This design was run with a modified .lib file in place of the original IHP SG13G2 PDK's. Gate delays, capacitances and power were changed (see the excerpt below), so these are not the results of the original IHP SG13G2. The PDK's .lef, .gds and wire RC files are unchanged.

**src/rtl/and_or_monitor.sv**
```systemverilog
// Online checker for y = (a & b) | (c & d): counts passes/failures, records the
// first failing vector and tracks which of the 16 input vectors have been seen.
module and_or_monitor #(
    parameter int CNT_W = 8
) (
    input  logic             clk,
    input  logic             rst,
    input  logic             start,
    input  logic             in_valid,
    output logic             in_ready,
    input  logic             a,
    input  logic             b,
    input  logic             c,
    input  logic             d,
    input  logic             y,
    output logic [CNT_W-1:0] pass_cnt,
    output logic [CNT_W-1:0] fail_cnt,
    output logic [15:0]      cov_map,
    output logic             err,
    output logic [3:0]       first_err_vec,
    output logic             done
);

    typedef enum logic [1:0] {
        S_IDLE = 2'd0,
        S_RUN  = 2'd1,
        S_DONE = 2'd2
    } state_t;

    localparam logic [CNT_W-1:0] CNT_MAX = {CNT_W{1'b1}};
    localparam logic [CNT_W-1:0] CNT_ONE = {{(CNT_W-1){1'b0}}, 1'b1};

    function automatic logic and_or_exp(input logic [3:0] vec);
        return (vec[3] & vec[2]) | (vec[1] & vec[0]);
    endfunction

    state_t           state_q, state_d;
    logic [CNT_W-1:0] pass_q, pass_d, fail_q, fail_d;
    logic [15:0]      cov_q, cov_d, cov_set_s;
    logic             err_q, err_d, done_q;
    logic [3:0]       first_q, first_d;
    logic [3:0]       idx_s;
    logic             accept_s, clear_s;

    assign idx_s    = {a, b, c, d};
    assign accept_s = in_valid & in_ready;
    assign clear_s  = start & (state_q != S_RUN);

    // Coverage map as it would look after accepting the current sample.
    always_comb begin
        cov_set_s        = cov_q;
        cov_set_s[idx_s] = 1'b1;
    end

    // State register and all registered outputs.
    always_ff @(posedge clk) begin
        if (rst) begin
            state_q <= S_IDLE;
            pass_q  <= '0;
            fail_q  <= '0;
            cov_q   <= 16'h0000;
            err_q   <= 1'b0;
            first_q <= 4'h0;
            done_q  <= 1'b0;
        end else begin
            state_q <= state_d;
            pass_q  <= pass_d;
            fail_q  <= fail_d;
            cov_q   <= cov_d;
            err_q   <= err_d;
            first_q <= first_d;
            done_q  <= (state_d == S_DONE);
        end
    end

    // Next-state logic; the completing accept moves RUN to DONE on its own edge.
    always_comb begin
        state_d = state_q;
        case (state_q)
            S_IDLE: begin
                if (start) state_d = S_RUN;
                else       state_d = S_IDLE;
            end
            S_RUN: begin
                if (accept_s && (cov_set_s == 16'hFFFF)) state_d = S_DONE;
                else                                      state_d = S_RUN;
            end
            S_DONE: begin
                if (start) state_d = S_RUN;
                else       state_d = S_DONE;
            end
            default: state_d = S_IDLE;
        endcase
    end

    // Output decode: samples are only taken while running.
    always_comb begin
        in_ready = 1'b0;
        case (state_q)
            S_RUN:   in_ready = 1'b1;
            default: in_ready = 1'b0;
        endcase
    end

    // Result datapath: clear on a (re)start, otherwise update on accept.
    always_comb begin
        pass_d  = pass_q;
        fail_d  = fail_q;
        cov_d   = cov_q;
        err_d   = err_q;
        first_d = first_q;
        if (clear_s) begin
            pass_d  = '0;
            fail_d  = '0;
            cov_d   = 16'h0000;
            err_d   = 1'b0;
            first_d = 4'h0;
        end else if (accept_s) begin
            cov_d = cov_set_s;
            if (y == and_or_exp(idx_s)) begin
                if (pass_q != CNT_MAX) pass_d = pass_q + CNT_ONE;
                else                   pass_d = pass_q;
            end else begin
                if (fail_q != CNT_MAX) fail_d = fail_q + CNT_ONE;
                else                   fail_d = fail_q;
                err_d = 1'b1;
                if (!err_q) first_d = idx_s;
                else        first_d = first_q;
            end
        end else begin
            cov_d = cov_q;
        end
    end

    assign pass_cnt      = pass_q;
    assign fail_cnt      = fail_q;
    assign cov_map       = cov_q;
    assign err           = err_q;
    assign first_err_vec = first_q;
    assign done          = done_q;

endmodule

```
**config.mk**
```make
export PLATFORM = ihp-sg13g2
export DESIGN_NAME = and_or_monitor
export DESIGN_NICKNAME = d
export VERILOG_FILES = /design/src/rtl/and_or_monitor.sv
export SDC_FILE = /design/constraint.sdc
export NUM_CORES = 1
export LEC_CHECK = 0
export BUFFER_PORTS_ARGS = -buffer_cell sg13g2_buf_2
export CORE_AREA = 35 35 118 121
export CTS_CLUSTER_DIAMETER = 40
export DETAILED_ROUTE_END_ITERATION = 16
export DIE_AREA = 0 0 153 156
export LIB_FILES = /design/modified/sg13g2_stdcell_typ_1p20V_25C.lib
export PLACE_DENSITY = 0.8
export SLEW_MARGIN = 15
export SYNTH_ARGS = -nofsm -noshare
export SYNTH_HDL_FRONTEND = slang
export SYNTH_SLANG_ARGS = --single-unit
```
**constraint.sdc**
```tcl
create_clock -name clk -period 1.78 [get_ports clk]
set_input_delay 0.178 -clock clk [delete_from_list [all_inputs] [get_ports clk]]
set_output_delay 0.178 -clock clk [all_outputs]
set_load 0.02 [all_outputs]
```
**ihp-sg13g2_excerpts/config.mk**
```make
# From ihp-sg13g2/config.mk (excerpt)
# The design's config.mk overrides what is set with ?=.
export DONT_USE_CELLS += \
sg13g2_lgcp_1 \
sg13g2_sighold \
sg13g2_slgcp_1 \
sg13g2_dfrbp_2
export MIN_ROUTING_LAYER    ?= Metal2
export MAX_ROUTING_LAYER    ?= Metal5
```
**ihp-sg13g2_excerpts/tech.lef**
```lef
# From ihp-sg13g2/lef/sg13g2_tech.lef (excerpt)
LAYER Metal2
  TYPE ROUTING ;
  DIRECTION VERTICAL ;
  PITCH 0.48 ;
  WIDTH 0.20 ;
END Metal2
LAYER Metal3
  TYPE ROUTING ;
  DIRECTION HORIZONTAL ;
  PITCH 0.42 ;
  WIDTH 0.20 ;
END Metal3
LAYER Metal4
  TYPE ROUTING ;
  DIRECTION VERTICAL ;
  PITCH 0.48 ;
  WIDTH 0.20 ;
END Metal4
LAYER Metal5
  TYPE ROUTING ;
  DIRECTION HORIZONTAL ;
  PITCH 0.42 ;
  WIDTH 0.20 ;
END Metal5
# From ihp-sg13g2/lef/sg13g2_stdcell.lef (excerpt)
SITE CoreSite
  CLASS CORE ;
  SIZE 0.48 BY 3.78 ;
END CoreSite
```
**ihp-sg13g2_excerpts/setRC.tcl**
```tcl
# From ihp-sg13g2/setRC.tcl (excerpt)
# Resistance in kohm and capacitance in pF, per um of wire. Final timing uses extracted values instead.
set_layer_rc -layer Metal2 -resistance 2.53519E-03 -capacitance 1.69121E-04
set_layer_rc -layer Metal3 -resistance 1.54329E-03 -capacitance 1.82832E-04
set_layer_rc -layer Metal4 -resistance 6.31424E-04 -capacitance 1.66454E-04
set_layer_rc -layer Metal5 -resistance 6.84051E-04 -capacitance 8.57431E-05
set_wire_rc -signal -resistance 2.07259E-03 -capacitance 1.73072E-04
set_wire_rc -clock -resistance 2.48603E-03 -capacitance 1.44812E-04
```
**ihp-sg13g2_excerpts/modified/cells.lib**
```liberty
/* modified .lib (not the original values) */
/* Excerpt of the modified library that the flow read. Cells: for some kinds of gate, the type with
   the most total area after synthesis (run 1). It also covers part of the worst setup path after
   layout (run 1). Delay tables are given for some arcs of that path, cut to the rows and columns
   near its slews and loads. Of an arc's conditions, only those that set its delay on the path are
   kept. Further tables are examples, with their first few index points only. Everything else is
   left out. */
/* /design/modified/sg13g2_stdcell_typ_1p20V_25C.lib (modified) */
library (sg13g2_stdcell_typ_1p20V_25C) {
  delay_model : table_lookup;
  capacitive_load_unit (1,pf);
  leakage_power_unit : "1pW";
  time_unit : "1ns";
  voltage_unit : "1V";
  nom_voltage : 1.2;
  power_lut_template (POWER_7x7ds1) {
    variable_1 : input_transition_time;
    variable_2 : total_output_net_capacitance;
  }
  lu_table_template (TIMING_DELAY_7x7ds1) {
    variable_1 : input_net_transition;
    variable_2 : total_output_net_capacitance;
  }
  power_lut_template (passive_POWER_7x1ds1) {
    variable_1 : input_transition_time;
  }
  cell (sg13g2_a21oi_1) {
    area : 9.072;
    cell_leakage_power : 139.662;
    pin (Y) {
      direction : "output";
      function : "!((A1*A2)+B1)";
      max_capacitance : 0.3;
      timing () {
        related_pin : "A1";
        timing_sense : negative_unate;
        timing_type : combinational;
        cell_rise (TIMING_DELAY_7x7ds1) {
          index_1 ("0.0186, 0.0966, 0.174");
          index_2 ("0.001, 0.0234");
          values ( \
            "0.0684889, 0.260906", \
            "0.106066, 0.308297", \
            "0.126635, 0.34814" \
          );
        }
      }
      internal_power () {
        related_pin : "B1";
        rise_power (POWER_7x7ds1) {
          index_1 ("0.0186, 0.0966, 0.174");
          index_2 ("0.001, 0.0234");
          values ( \
            "0.00141106, 0.0016926", \
            "0.00137366, 0.00153601", \
            "0.00147055, 0.00148784" \
          );
        }
      }
    }
    pin (A1) {
      direction : "input";
      capacitance : 0.0037674;
    }
    pin (A2) {
      direction : "input";
      capacitance : 0.00381186;
    }
    pin (B1) {
      direction : "input";
      capacitance : 0.00359786;
    }
  }
  cell (sg13g2_and2_1) {
    area : 9.072;
    cell_leakage_power : 166.508;
    pin (X) {
      direction : "output";
      function : "(A*B)";
      max_capacitance : 0.3;
      timing () {
        related_pin : "A";
        timing_sense : positive_unate;
        timing_type : combinational;
        cell_rise (TIMING_DELAY_7x7ds1) {
          index_1 ("0.0186, 0.0966");
          index_2 ("0.001, 0.0234, 0.039");
          values ( \
            "0.0775681, 0.158046, 0.209178", \
            "0.11523, 0.196847, 0.24789" \
          );
        }
      }
    }
    pin (A) {
      direction : "input";
      capacitance : 0.00340703;
    }
    pin (B) {
      direction : "input";
      capacitance : 0.0033984;
    }
  }
  cell (sg13g2_buf_2) {
    area : 9.072;
    pin (X) {
      direction : "output";
      function : "A";
      max_capacitance : 0.6;
      timing () {
        related_pin : "A";
        timing_sense : positive_unate;
        timing_type : combinational;
        cell_rise (TIMING_DELAY_7x7ds1) {
          index_1 ("0.174, 0.3294");
          index_2 ("0.001, 0.0468, 0.078");
          values ( \
            "0.142457, 0.230419, 0.283398", \
            "0.184878, 0.277958, 0.330073" \
          );
        }
      }
    }
    pin (A) {
      direction : "input";
      capacitance : 0.00261926;
    }
  }
  cell (sg13g2_buf_8) {
    area : 23.5872;
    cell_leakage_power : 1170.65;
    pin (X) {
      direction : "output";
      function : "A";
      max_capacitance : 2.4;
    }
    pin (A) {
      direction : "input";
      capacitance : 0.00856578;
    }
  }
  cell (sg13g2_dfrbpq_1) {
    area : 48.9888;
    cell_leakage_power : 607.514;
    pin (Q) {
      direction : "output";
      function : "IQ";
      max_capacitance : 0.3;
      timing () {
        related_pin : "CLK";
        timing_sense : non_unate;
        timing_type : rising_edge;
        cell_rise (TIMING_DELAY_7x7ds1) {
          index_1 ("0.0186, 0.0966");
          index_2 ("0.001, 0.0234, 0.039");
          values ( \
            "0.200079, 0.283592, 0.339036", \
            "0.24817, 0.332419, 0.388012" \
          );
        }
      }
    }
    pin (CLK) {
      direction : "input";
      capacitance : 0.00376676;
      internal_power () {
        rise_power (passive_POWER_7x1ds1) {
          index_1 ("0.0186, 0.0966");
          values ( \
            "0.0110468, 0.0106605" \
          );
        }
      }
    }
    pin (D) {
      direction : "input";
      capacitance : 0.00193068;
    }
    pin (RESET_B) {
      direction : "input";
      capacitance : 0.00691786;
    }
    ff (IQ,IQN) {
      clear : "RESET_B'";
      clocked_on : "CLK";
      next_state : "D";
    }
  }
  cell (sg13g2_inv_1) {
    area : 5.4432;
    cell_leakage_power : 69.9336;
    pin (Y) {
      direction : "output";
      function : "!(A)";
      max_capacitance : 0.3;
      timing () {
        related_pin : "A";
        timing_sense : negative_unate;
        timing_type : combinational;
        cell_rise (TIMING_DELAY_7x7ds1) {
          index_1 ("0.0186, 0.0966, 0.174");
          index_2 ("0.001, 0.0234, 0.039");
          values ( \
            "0.0191252, 0.0789541, 0.119167", \
            "0.0370451, 0.118462, 0.160278", \
            "0.0459971, 0.149758, 0.19645" \
          );
        }
      }
    }
    pin (A) {
      direction : "input";
      capacitance : 0.00372769;
    }
  }
  cell (sg13g2_nand2_1) {
    area : 7.2576;
    cell_leakage_power : 141.367;
    pin (Y) {
      direction : "output";
      function : "!(A*B)";
      max_capacitance : 0.3;
      timing () {
        related_pin : "B";
        timing_sense : negative_unate;
        timing_type : combinational;
        cell_fall (TIMING_DELAY_7x7ds1) {
          index_1 ("0.0186, 0.0966");
          index_2 ("0.001, 0.0234, 0.039");
          values ( \
            "0.0333079, 0.121766, 0.182266", \
            "0.0567097, 0.156807, 0.218052" \
          );
        }
      }
    }
    pin (A) {
      direction : "input";
      capacitance : 0.0032611;
    }
    pin (B) {
      direction : "input";
      capacitance : 0.00336528;
    }
  }
  cell (sg13g2_nor2_1) {
    area : 7.2576;
    cell_leakage_power : 82.9235;
    pin (Y) {
      direction : "output";
      function : "!(A+B)";
      max_capacitance : 0.3;
      timing () {
        related_pin : "B";
        timing_sense : negative_unate;
        timing_type : combinational;
        cell_rise (TIMING_DELAY_7x7ds1) {
          index_1 ("0.0186, 0.0966");
          index_2 ("0.001, 0.0234");
          values ( \
            "0.0542289, 0.256863", \
            "0.089227, 0.310878" \
          );
        }
      }
      internal_power () {
        related_pin : "B";
        rise_power (POWER_7x7ds1) {
          index_1 ("0.0186, 0.0966");
          index_2 ("0.001, 0.0234, 0.039");
          values ( \
            "0.00227585, 0.00270153, 0.00270408", \
            "0.00219086, 0.00244346, 0.00247965" \
          );
        }
      }
    }
    pin (A) {
      direction : "input";
      capacitance : 0.00465224;
    }
    pin (B) {
      direction : "input";
      capacitance : 0.00446616;
    }
  }
  cell (sg13g2_nor2b_2) {
    area : 12.7008;
    pin (Y) {
      direction : "output";
      function : "!(A+!B_N)";
      max_capacitance : 0.6;
      timing () {
        related_pin : "B_N";
        timing_sense : positive_unate;
        timing_type : combinational;
        cell_rise (TIMING_DELAY_7x7ds1) {
          index_1 ("0.0186, 0.0966");
          index_2 ("0.001, 0.0468");
          values ( \
            "0.120193, 0.327392", \
            "0.178374, 0.385754" \
          );
        }
      }
    }
    pin (A) {
      direction : "input";
      capacitance : 0.00867762;
    }
    pin (B_N) {
      direction : "input";
      capacitance : 0.00410112;
    }
  }
  cell (sg13g2_nor4_2) {
    area : 21.7728;
    pin (Y) {
      direction : "output";
      function : "!(A+B+C+D)";
      max_capacitance : 0.6;
      timing () {
        related_pin : "B";
        timing_sense : negative_unate;
        timing_type : combinational;
        cell_rise (TIMING_DELAY_7x7ds1) {
          index_1 ("0.174, 0.3294, 0.6408");
          index_2 ("0.001, 0.0468, 0.078");
          values ( \
            "0.226875, 0.656587, 0.940056", \
            "0.261684, 0.718193, 1.00319", \
            "0.303684, 0.827802, 1.12525" \
          );
        }
      }
    }
    pin (A) {
      direction : "input";
      capacitance : 0.00881109;
    }
    pin (B) {
      direction : "input";
      capacitance : 0.00874725;
    }
    pin (C) {
      direction : "input";
      capacitance : 0.00867825;
    }
    pin (D) {
      direction : "input";
      capacitance : 0.00846697;
    }
  }
  cell (sg13g2_o21ai_1) {
    area : 9.072;
    cell_leakage_power : 196.292;
    pin (Y) {
      direction : "output";
      function : "!((A1+A2)*B1)";
      max_capacitance : 0.3;
      timing () {
        related_pin : "A1";
        timing_sense : negative_unate;
        timing_type : combinational;
        cell_rise (TIMING_DELAY_7x7ds1) {
          index_1 ("0.0186, 0.0966, 0.174");
          index_2 ("0.001, 0.0234");
          values ( \
            "0.0641678, 0.214682", \
            "0.0915344, 0.245791", \
            "0.109329, 0.272414" \
          );
        }
      }
    }
    pin (A1) {
      direction : "input";
      capacitance : 0.00461902;
    }
    pin (A2) {
      direction : "input";
      capacitance : 0.00457662;
    }
    pin (B1) {
      direction : "input";
      capacitance : 0.00439719;
    }
  }
  cell (sg13g2_or4_1) {
    area : 14.5152;
    cell_leakage_power : 168.788;
    pin (X) {
      direction : "output";
      function : "(A+B+C+D)";
      max_capacitance : 0.3;
      timing () {
        related_pin : "A";
        timing_sense : positive_unate;
        timing_type : combinational;
        cell_rise (TIMING_DELAY_7x7ds1) {
          index_1 ("0.0186, 0.0966");
          index_2 ("0.001, 0.0234, 0.039");
          values ( \
            "0.064848, 0.131703, 0.174121", \
            "0.106205, 0.172913, 0.215345" \
          );
        }
      }
    }
    pin (A) {
      direction : "input";
      capacitance : 0.00307954;
    }
    pin (B) {
      direction : "input";
      capacitance : 0.00297161;
    }
    pin (C) {
      direction : "input";
      capacitance : 0.00293262;
    }
    pin (D) {
      direction : "input";
      capacitance : 0.00283493;
    }
  }
  cell (sg13g2_tiehi) {
    area : 7.2576;
    cell_leakage_power : 62.7114;
    pin (L_HI) {
      direction : "output";
      function : "1";
    }
  }
  cell (sg13g2_xnor2_1) {
    area : 14.5152;
    cell_leakage_power : 414.854;
    pin (Y) {
      direction : "output";
      function : "!(A^B)";
      max_capacitance : 0.3;
    }
    pin (A) {
      direction : "input";
      capacitance : 0.00708346;
    }
    pin (B) {
      direction : "input";
      capacitance : 0.00641127;
    }
  }
  cell (sg13g2_xor2_1) {
    area : 14.5152;
    pin (X) {
      direction : "output";
      function : "(A^B)";
      max_capacitance : 0.3;
      timing () {
        related_pin : "B";
        timing_sense : positive_unate;
        timing_type : combinational;
        when : "!A";
        cell_fall (TIMING_DELAY_7x7ds1) {
          index_1 ("0.0186, 0.0966");
          index_2 ("0.001, 0.0234");
          values ( \
            "0.0882513, 0.154645", \
            "0.122274, 0.190242" \
          );
        }
      }
    }
    pin (A) {
      direction : "input";
      capacitance : 0.00723904;
    }
    pin (B) {
      direction : "input";
      capacitance : 0.00647087;
    }
  }
}
```
# results with the modified .lib
==> Use of the excerpt's cells after synthesis (run 1) <==
{ "synth_cells_by_type": {"columns": ["cell", "count", "area_um2"], "rows": [
  ["dfrbpq_1", 39, 1910.6],
  ["a21oi_1", 32, 290.3],
  ["nor2_1", 34, 246.8],
  ["o21ai_1", 12, 108.9],
  ["xnor2_1", 7, 101.6],
  ["nand2_1", 13, 94.3],
  ["xor2_1", 5, 72.6],
  ["inv_1", 10, 54.4],
  ["buf_8", 2, 47.2],
  ["and2_1", 5, 45.4],
  ["nor4_2", 2, 43.5],
  ["nor2b_2", 2, 25.4],
  ["or4_1", 1, 14.5],
  ["buf_2", 1, 9.1],
  ["tiehi", 1, 7.3],
  ["types not in the excerpt (17)", 50, 529.7],
  ["total", 216, 3601.5]
]} }

==> Slew, load and delay along the final worst setup path (run 1) <==
With extracted wires. A load is pins plus wire; the timer also models wire resistance, so a delay can differ from the table's value at that load.
{ "layout_launch": {"path_type": "register -> register", "launch_clk_at_ns": 0.2873} }
{ "layout_path_arcs": {"columns": ["cell", "arc", "edge_in_out", "input_wire_delay_ns", "in_slew_ns", "output_load_pF", "arc_delay_ns", "t_out_ns"], "rows": [
  ["dfrbpq_1", "CLK -> Q", "rise -> rise", 0.0000, 0.0567, 0.0140, 0.2723, 0.5596],
  ["nor2b_2", "B_N -> Y", "rise -> rise", 0.0001, 0.0839, 0.0128, 0.2220, 0.7817],
  ["nand2_2", "B -> Y", "rise -> fall", 0.0001, 0.1184, 0.0624, 0.2020, 0.9839],
  ["nor4_2", "B -> Y", "fall -> rise", 0.0006, 0.1849, 0.0136, 0.3476, 1.3321],
  ["buf_2", "A -> X", "rise -> rise", 0.0003, 0.2918, 0.0116, 0.1959, 1.5282],
  ["nand2_1", "B -> Y", "rise -> fall", 0.0001, 0.0547, 0.0074, 0.0709, 1.5992],
  ["xor2_1", "B -> X", "fall -> fall", 0.0001, 0.0688, 0.0049, 0.1218, 1.7210],
  ["nor2_1", "B -> Y", "fall -> rise", 0.0000, 0.0644, 0.0026, 0.0905, 1.8116]
]} }
{ "layout_path_end": {"t_arrival_ns": 1.8116, "required_time_ns": 1.9032, "slack_ns": 0.0916} }

# results with the modified .lib
==> reports/qor.csv, run 1 <==
stage;metric;value;unit
routing;via count;1747;
clock_network;H-tree Lvls;3;
synthesis;top cells by area, synth;dfrbpq_1 (53%), a21oi_1 (8.1%), nor2_1 (6.9%), o21ai_1 (3.0%), xnor2_1 (2.8%);
placed_design;cell area after placement;0.004389;mm^2
setup_path;Crit. End Element;register;
routing;Vias/cell;5.392;
timing;setup tns final;0;ns
grt;first-pass GRT wire length;11870;um
setup_path;Stages on worst setup path;7;
finish;Area Overhead vs Synth;26.55;%
synthesis;syn_area_per_cell;16.67;um^2
hold_path;Hold Path Class;in2reg;
setup_path;critical path class;reg2reg;
finish;Nets;334;
power;Switching Power;0.3186;mW
power;Lkg Pwr;190.4;nW
timing;part of the cycle the worst path needs;0.9486;
timing;final hold violation count;0;
synthesis;Post-Synthesis Cells;216;
clock_network;CTS Sinks;39;
timing;clk_skew;0.004470;ns
power;internal power;1.344;mW
finish;cell area after layout;0.004558;mm^2
clock_network;Clk pin slew, worst setup/hold paths;0.06;ns
setup_path;r2r setup slk;0.09;ns
placed_design;Place WS;0.002941;ns
finish;commonest non-fill, non-tap cell in the layout;buf_2;
routing;DRC;0;
timing;RSZ-0062 raised after global routing;no;
status;outcome;finished, final reports clean;
finish;share of cells above drive strength 1;0.2160;
power;Reg power frac;0.719;
synthesis;count of cell types in the netlist;32;
timing;max-fanout violation count;0;
placed_design;Final Wtd Congestion;0.5220;
timing;Rel. slew slack;0.8531;
setup_path;delay of the slowest critical-path stage;0.35;ns
clock_network;hold_buf cts;0;
finish;most frequent cells in the layout;buf_2 (48), dfrbpq_1 (39), tiehi (39), nor2_1 (34), a21oi_1 (32);
setup_path;Top delay family on crit path;simple AND/OR/NAND/NOR gates;
grt;grt ovf;0;
routing;Post-DRT Antenna Nets;0;
setup_path;peak fanout along the critical path;8;
synthesis;Seq/Total Area, Yosys;0.5305;
synthesis;Post-Syn Area;0.003602;mm^2
power;maximum VDD drop;0.003103;V
hold_path;hold depth;2;
grt;initial antenna violation count;0;
setup_path;Slowest cell on crit path;nor4_2;
clock_network;CTS max path bufs;2;
floorplanning;Die Width;153;um
finish;Multi-input gate area;0.001530;mm^2
routing;DR pass1 iterations;4;
setup_path;worst-path cell chain;nor2b_2, nand2_2, nor4_2, buf_2, nand2_1, xor2_1, nor2_1;
floorplanning;Std-Cell Rows;22;
timing;setup ws final;0.09158;ns
finish;Reg area;0.001911;mm^2
finish;antenna cells;0;
power;PwrDens;364.7;mW/mm^2
floorplanning;die area;0.02387;mm^2
clock_network;Worst-Skew Late Latency;0.29;ns
setup_path;Worst EP arrival;1.81;ns
timing;max-slew violations;0;
routing;post-DR wirelength/cell;24.18;um
routing;final wirelength;7835;um
setup_path;R2R cell count;7;
floorplanning;# Taps;0;
grt;vias in the first global route;1759;
grt;largest net degree at the start of global routing;9;
floorplanning;Core Area;0.006866;mm^2
timing;Tmin final;1.688;ns
power;Logic pwr share;0.070;
power;clock power share;0.211;
clock_network;CTS buffer count;9;
timing;slew at the pin closest to its max-slew limit;0.3682;ns
power;Sw Ratio;0.1916;
clock_network;CTS tree;done;
timing;final count of negative-setup-slack endpoints;0;
flow_run;Max-Cap Viols;0;
setup_path;CP Launch Type;register;
placed_design;Final HPWL DP;6422;um
floorplanning;Boundary Pins;48;
clock_network;Root Driver;buf_4;
grt;GRT Overall Usage;0.04492;
synthesis;yosys warns;1;
floorplanning;die height;156;um
timing;Max Fclk;0.5923;GHz
synthesis;Yosys top cell area share;0.5305;
setup_path;CP required;1.90;ns
floorplanning;Initial Utilization;0.5246;
finish;Finished Core Util;0.6638;
synthesis;Synth Register Bits;39;
setup_path;WP buf/inv;1;
placed_design;Port Buf Inserts;47;
routing;Iter 0 DRT Violations;111;
synthesis;Synth area leader;dfrbpq_1;
finish;fillers;363;
-- cell usage after synthesis --
cell,count
a21o_1,1
a21oi_1,32
a221oi_1,1
a22oi_1,3
and2_1,5
and3_1,2
and4_1,3
and4_2,1
buf_1,4
buf_2,1
buf_4,2
buf_8,2
dfrbpq_1,39
inv_1,10
nand2_1,13
nand2_2,1
nand2b_1,2
nand3_1,6
nand3b_1,4
nand4_1,5
nor2_1,34
nor2b_1,7
nor2b_2,2
nor3_1,6
nor4_1,1
nor4_2,2
o21ai_1,12
or2_1,1
or4_1,1
tiehi,1
xnor2_1,7
xor2_1,5
-- worst paths after layout --
| path | startpoint | to |
|---|---|---|
| setup / recovery | state_q[0]$_SDFF_PP0_ | pass_cnt[4]$_SDFFE_PP0P_ |
| hold / removal | rst | state_q[1]$_SDFF_PP0_ |
| setup reg to reg | state_q[0]$_SDFF_PP0_ | pass_cnt[4]$_SDFFE_PP0P_ |
| hold reg to reg | first_err_vec[2]$_SDFFE_PP0P_ | first_err_vec[2]$_SDFFE_PP0P_ |
-- timing repair --
item | in CTS | in global routing
gates resized for setup | 1 | 1
pin swaps | 0 | 1
setup buffers | 0 | 1
setup endpoints to repair | 1 | 2
-- power groups by stage --
stage | clock network (mW) | logic (mW) | registers, mW
4_1_cts | 0.362 | 0.115 | 1.19
2_1_floorplan | 0 | 0.0750 | 1.22
3_3_place_gp | 0 | 0.114 | 1.21
6_report | 0.350 | 0.117 | 1.20
5_1_grt | 0.389 | 0.130 | 1.19
3_5_place_dp | 0 | 0.115 | 1.21
-- state kept, by name, summed over array words and instances, names as in the netlist --
name,cells
first_err_vec,4
fail_cnt,8
state_q,2
err,1
cov_map,16
pass_cnt,8
-- cell families after synthesis --
kind of cell | Yosys count | share of synthesized area
AO/OA/AOI/OAI | 49 | 0.1274
XOR/XNOR | 12 | 0.04836
buffers and inverters | 19 | 0.04685
flip-flops | 39 | 0.5305
other | 1 | 0.002015
AND/OR/NAND/NOR | 96 | 0.2448
-- metal layers --
metal / track usage / vias to the layer above / wire length [um]
Metal2: 0.1235 / 770 / 4513
Metal3: 0.06309 / 32 / 3135
Metal4: 0 / 0 / 186
Metal5: 0 / - / 0
Metal1: - / 945 / -
-- final cells by class --
class | instances | share of cell area
repair buffers | 69 | 0.1393
multi-input cells | 157 | 0.3356
tie cells | 39 | 0.06210
inverters | 10 | 0.01194
clock buffers | 10 | 0.03185
flip-flops and latches | 39 | 0.4192
-- per-stage QoR --
| stage | total power [mW] | std cells | hold WS [ns] |
|---|---|---|---|
| final | 1.662 | 324 | 0.06251 |
| after detailed placement | 1.329 | 313 | 0.3648 |
| after global routing | 1.713 | 324 | 0.05446 |
| after global placement | 1.328 | 313 | 0.3629 |
| after floorplan | 1.292 | 254 | 0.2528 |
| after CTS | 1.672 | 323 | 0.05268 |
Note: power is estimated with default switching activity, not from simulation.
==> run 2, diff against run 1 <==
- CORE_AREA: 35 35 118 121 -> 35 35 147 106
- DIE_AREA: 0 0 153 156 -> 0 0 182 141
- PLACE_DENSITY: 0.8 -> 0.76
- clock period: 1.78 -> 1.4 ns (I/O delays scaled with it)
# results with the modified .lib
==> reports/qor.csv, run 2 (synthesis results as in run 1) <==
stage;metric;value;unit
timing;clk_skew;0.004607;ns
placed_design;Port Buf Inserts;47;
timing;setup ws final;-0.1243;ns
finish;Cell Count, Final, Fillers Out;376;
setup_path;critical path class;reg2reg;
routing;final wirelength;8876;um
finish;Area Overhead vs Synth;48.16;%
power;clock power share;0.203;
floorplanning;Die Width;182;um
timing;final count of negative-setup-slack endpoints;34;
timing;slew at the pin closest to its max-slew limit;0.2921;ns
timing;max-fanout violation count;0;
status;failing checks;setup timing;
power;Sw Ratio;0.1994;
clock_network;CTS tree;done;
timing;final hold violation count;0;
routing;post-DR wirelength/cell;23.61;um
clock_network;Root Driver;buf_4;
clock_network;Worst-Skew Late Latency;0.28;ns
grt;busiest grt layer;Metal2;
power;Lkg Pwr;213.4;nW
finish;commonest non-fill, non-tap cell in the layout;buf_2;
clock_network;CTS max path bufs;2;
setup_path;worst-path cell chain;nor2b_2, nand2_2, buf_2, nand2b_1, buf_4, nor2_2, nor2_1, nor3_2;
power;PwrDens;409.8;mW/mm^2
setup_path;Worst EP arrival;1.63;ns
floorplanning;Core Area;0.007610;mm^2
finish;antenna cells;0;
power;Reg power frac;0.694;
timing;Tmin final;1.524;ns
grt;first-pass GRT wire length;13810;um
setup_path;CP required;1.51;ns
grt;vias in the first global route;2160;
grt;GRT Overall Usage;0.04745;
floorplanning;Boundary Pins;48;
clock_network;hold_buf cts;0;
grt;grt ovf;0;
status;outcome;complete, but fails checks;
placed_design;Final HPWL DP;7090;um
routing;DRC;0;
power;internal power;1.751;mW
clock_network;Clk pin slew, worst setup/hold paths;0.06;ns
power;maximum VDD drop;0.004944;V
timing;part of the cycle the worst path needs;1.089;
placed_design;Final Wtd Congestion;0.4960;
placed_design;cell area after placement;0.004824;mm^2
setup_path;peak fanout along the critical path;5;
clock_network;H-tree Lvls;3;
setup_path;delay of the slowest critical-path stage;0.25;ns
routing;DR pass1 iterations;4;
finish;share of cells above drive strength 1;0.3298;
finish;most frequent cells in the layout;buf_2 (57), buf_1 (47), tiehi (39), dfrbpq_1 (37), a21oi_1 (25);
floorplanning;die area;0.02566;mm^2
timing;Max Fclk;0.6561;GHz
routing;Vias/cell;5.354;
timing;RSZ-0062 raised after global routing;yes;
finish;fillers;373;
clock_network;CTS Sinks;39;
timing;Rel. slew slack;0.8835;
finish;cell area after layout;0.005336;mm^2
grt;initial antenna violation count;0;
setup_path;Slowest cell on crit path;dfrbpq_1;
flow_run;Max-Cap Viols;0;
grt;Metal2 Use GR;0.1084;
routing;Iter 0 DRT Violations;93;
placed_design;placed cell count;359;
setup_path;Crit. End Element;register;
routing;Metal2 WL;4565;um
grt;largest net degree at the start of global routing;9;
power;Logic pwr share;0.103;
finish;Finished Core Util;0.7012;
hold_path;Hold Path Class;in2reg;
floorplanning;Std-Cell Rows;18;
timing;max-slew violations;0;
finish;Nets;386;
routing;Metal3 routed WL;4195;um
routing;via count;2013;
grt;Metal3 Track Usage GR;0.08395;
power;Switching Power;0.4360;mW
routing;Metal4 wire len;110;um
finish;max reg flops;16;
setup_path;CP Launch Type;register;
timing;final hold slack;0.03117;ns
grt;grt Metal4 use;0;
power;Pwr Total;2.187;mW
floorplanning;die height;141;um
floorplanning;Initial Utilization;0.4733;
floorplanning;# Taps;0;
clock_network;CTS buffer count;9;
routing;Post-DRT Antenna Nets;0;
-- run 2: changes by cell type in the layout (fill, tap and decap cells not counted), sizes merged --
| cell | before | now |
|---|---|---|
| buf | 79 | 131 |
-- run 2: final cells by class --
type                       instances  area [um^2]  share of cell area
inverter                          10        54.43             0.01020
tie                               39        283.0             0.05304
sequential                        39         1914              0.3587
timing repair buffer             121         1274              0.2387
multi-input combinational        157         1666              0.3121
clock buffer                      10        145.2             0.02720
-- run 2: layer usage --
| metal | share of wire | up-vias |
|---|---|---|
| Metal5 | 0.00045 | - |
| Metal2 | 0.51 | 922 |
| Metal3 | 0.47 | 31 |
| Metal1 | - | 1058 |
| Metal4 | 0.012 | 2 |
-- run 2: path summary, 6_finish.rpt --
kind / startpoint / to / slack (ns) / depth (start not counted)
worst max-delay path: state_q[0]$_SDFF_PP0_ / fail_cnt[6]$_SDFFE_PP0P_ / -0.12 / 8
worst min-delay path: rst / state_q[1]$_SDFF_PP0_ / 0.03 / 2
worst max register to register: state_q[0]$_SDFF_PP0_ / fail_cnt[6]$_SDFFE_PP0P_ / -0.12 / 8
worst min register to register: first_err_vec[0]$_SDFFE_PP0P_ / first_err_vec[0]$_SDFFE_PP0P_ / 0.44 / 2
-- run 2: repair_timing --
item                       4_1_cts  5_1_grt
setup buffers                    7        0
resized for setup               44        3
pin swaps                        9        5
cloned                           0        0
setup endpoints to repair       36       40
-- run 2: power by group through the flow --
stage	clock, mW	combinational [mW]	sequential [mW]
6_report	0.444	0.225	1.52
4_1_cts	0.457	0.217	1.52
3_3_place_gp	0	0.169	1.54
3_5_place_dp	0	0.172	1.54
2_1_floorplan	0	0.102	1.55
5_1_grt	0.492	0.242	1.52
-- run 2: through the flow --
stage / TNS (ns) / setup WS [ns]
finish: -1.991 / -0.1243
global route: -4.750 / -0.2134
CTS: -1.124 / -0.09775
detailed placement: -4.411 / -0.2687
global placement: -2.492 / -0.2547
floorplan: -5.410 / -0.2838
-- run 2: worst max-delay path, delay by kind of cell, from the launching register on --
family | cells | cell delay, ns
buffers and inverters | 2 | 0.27
DFF | 1 | 0.25
and+or+nand+nor | 6 | 0.82
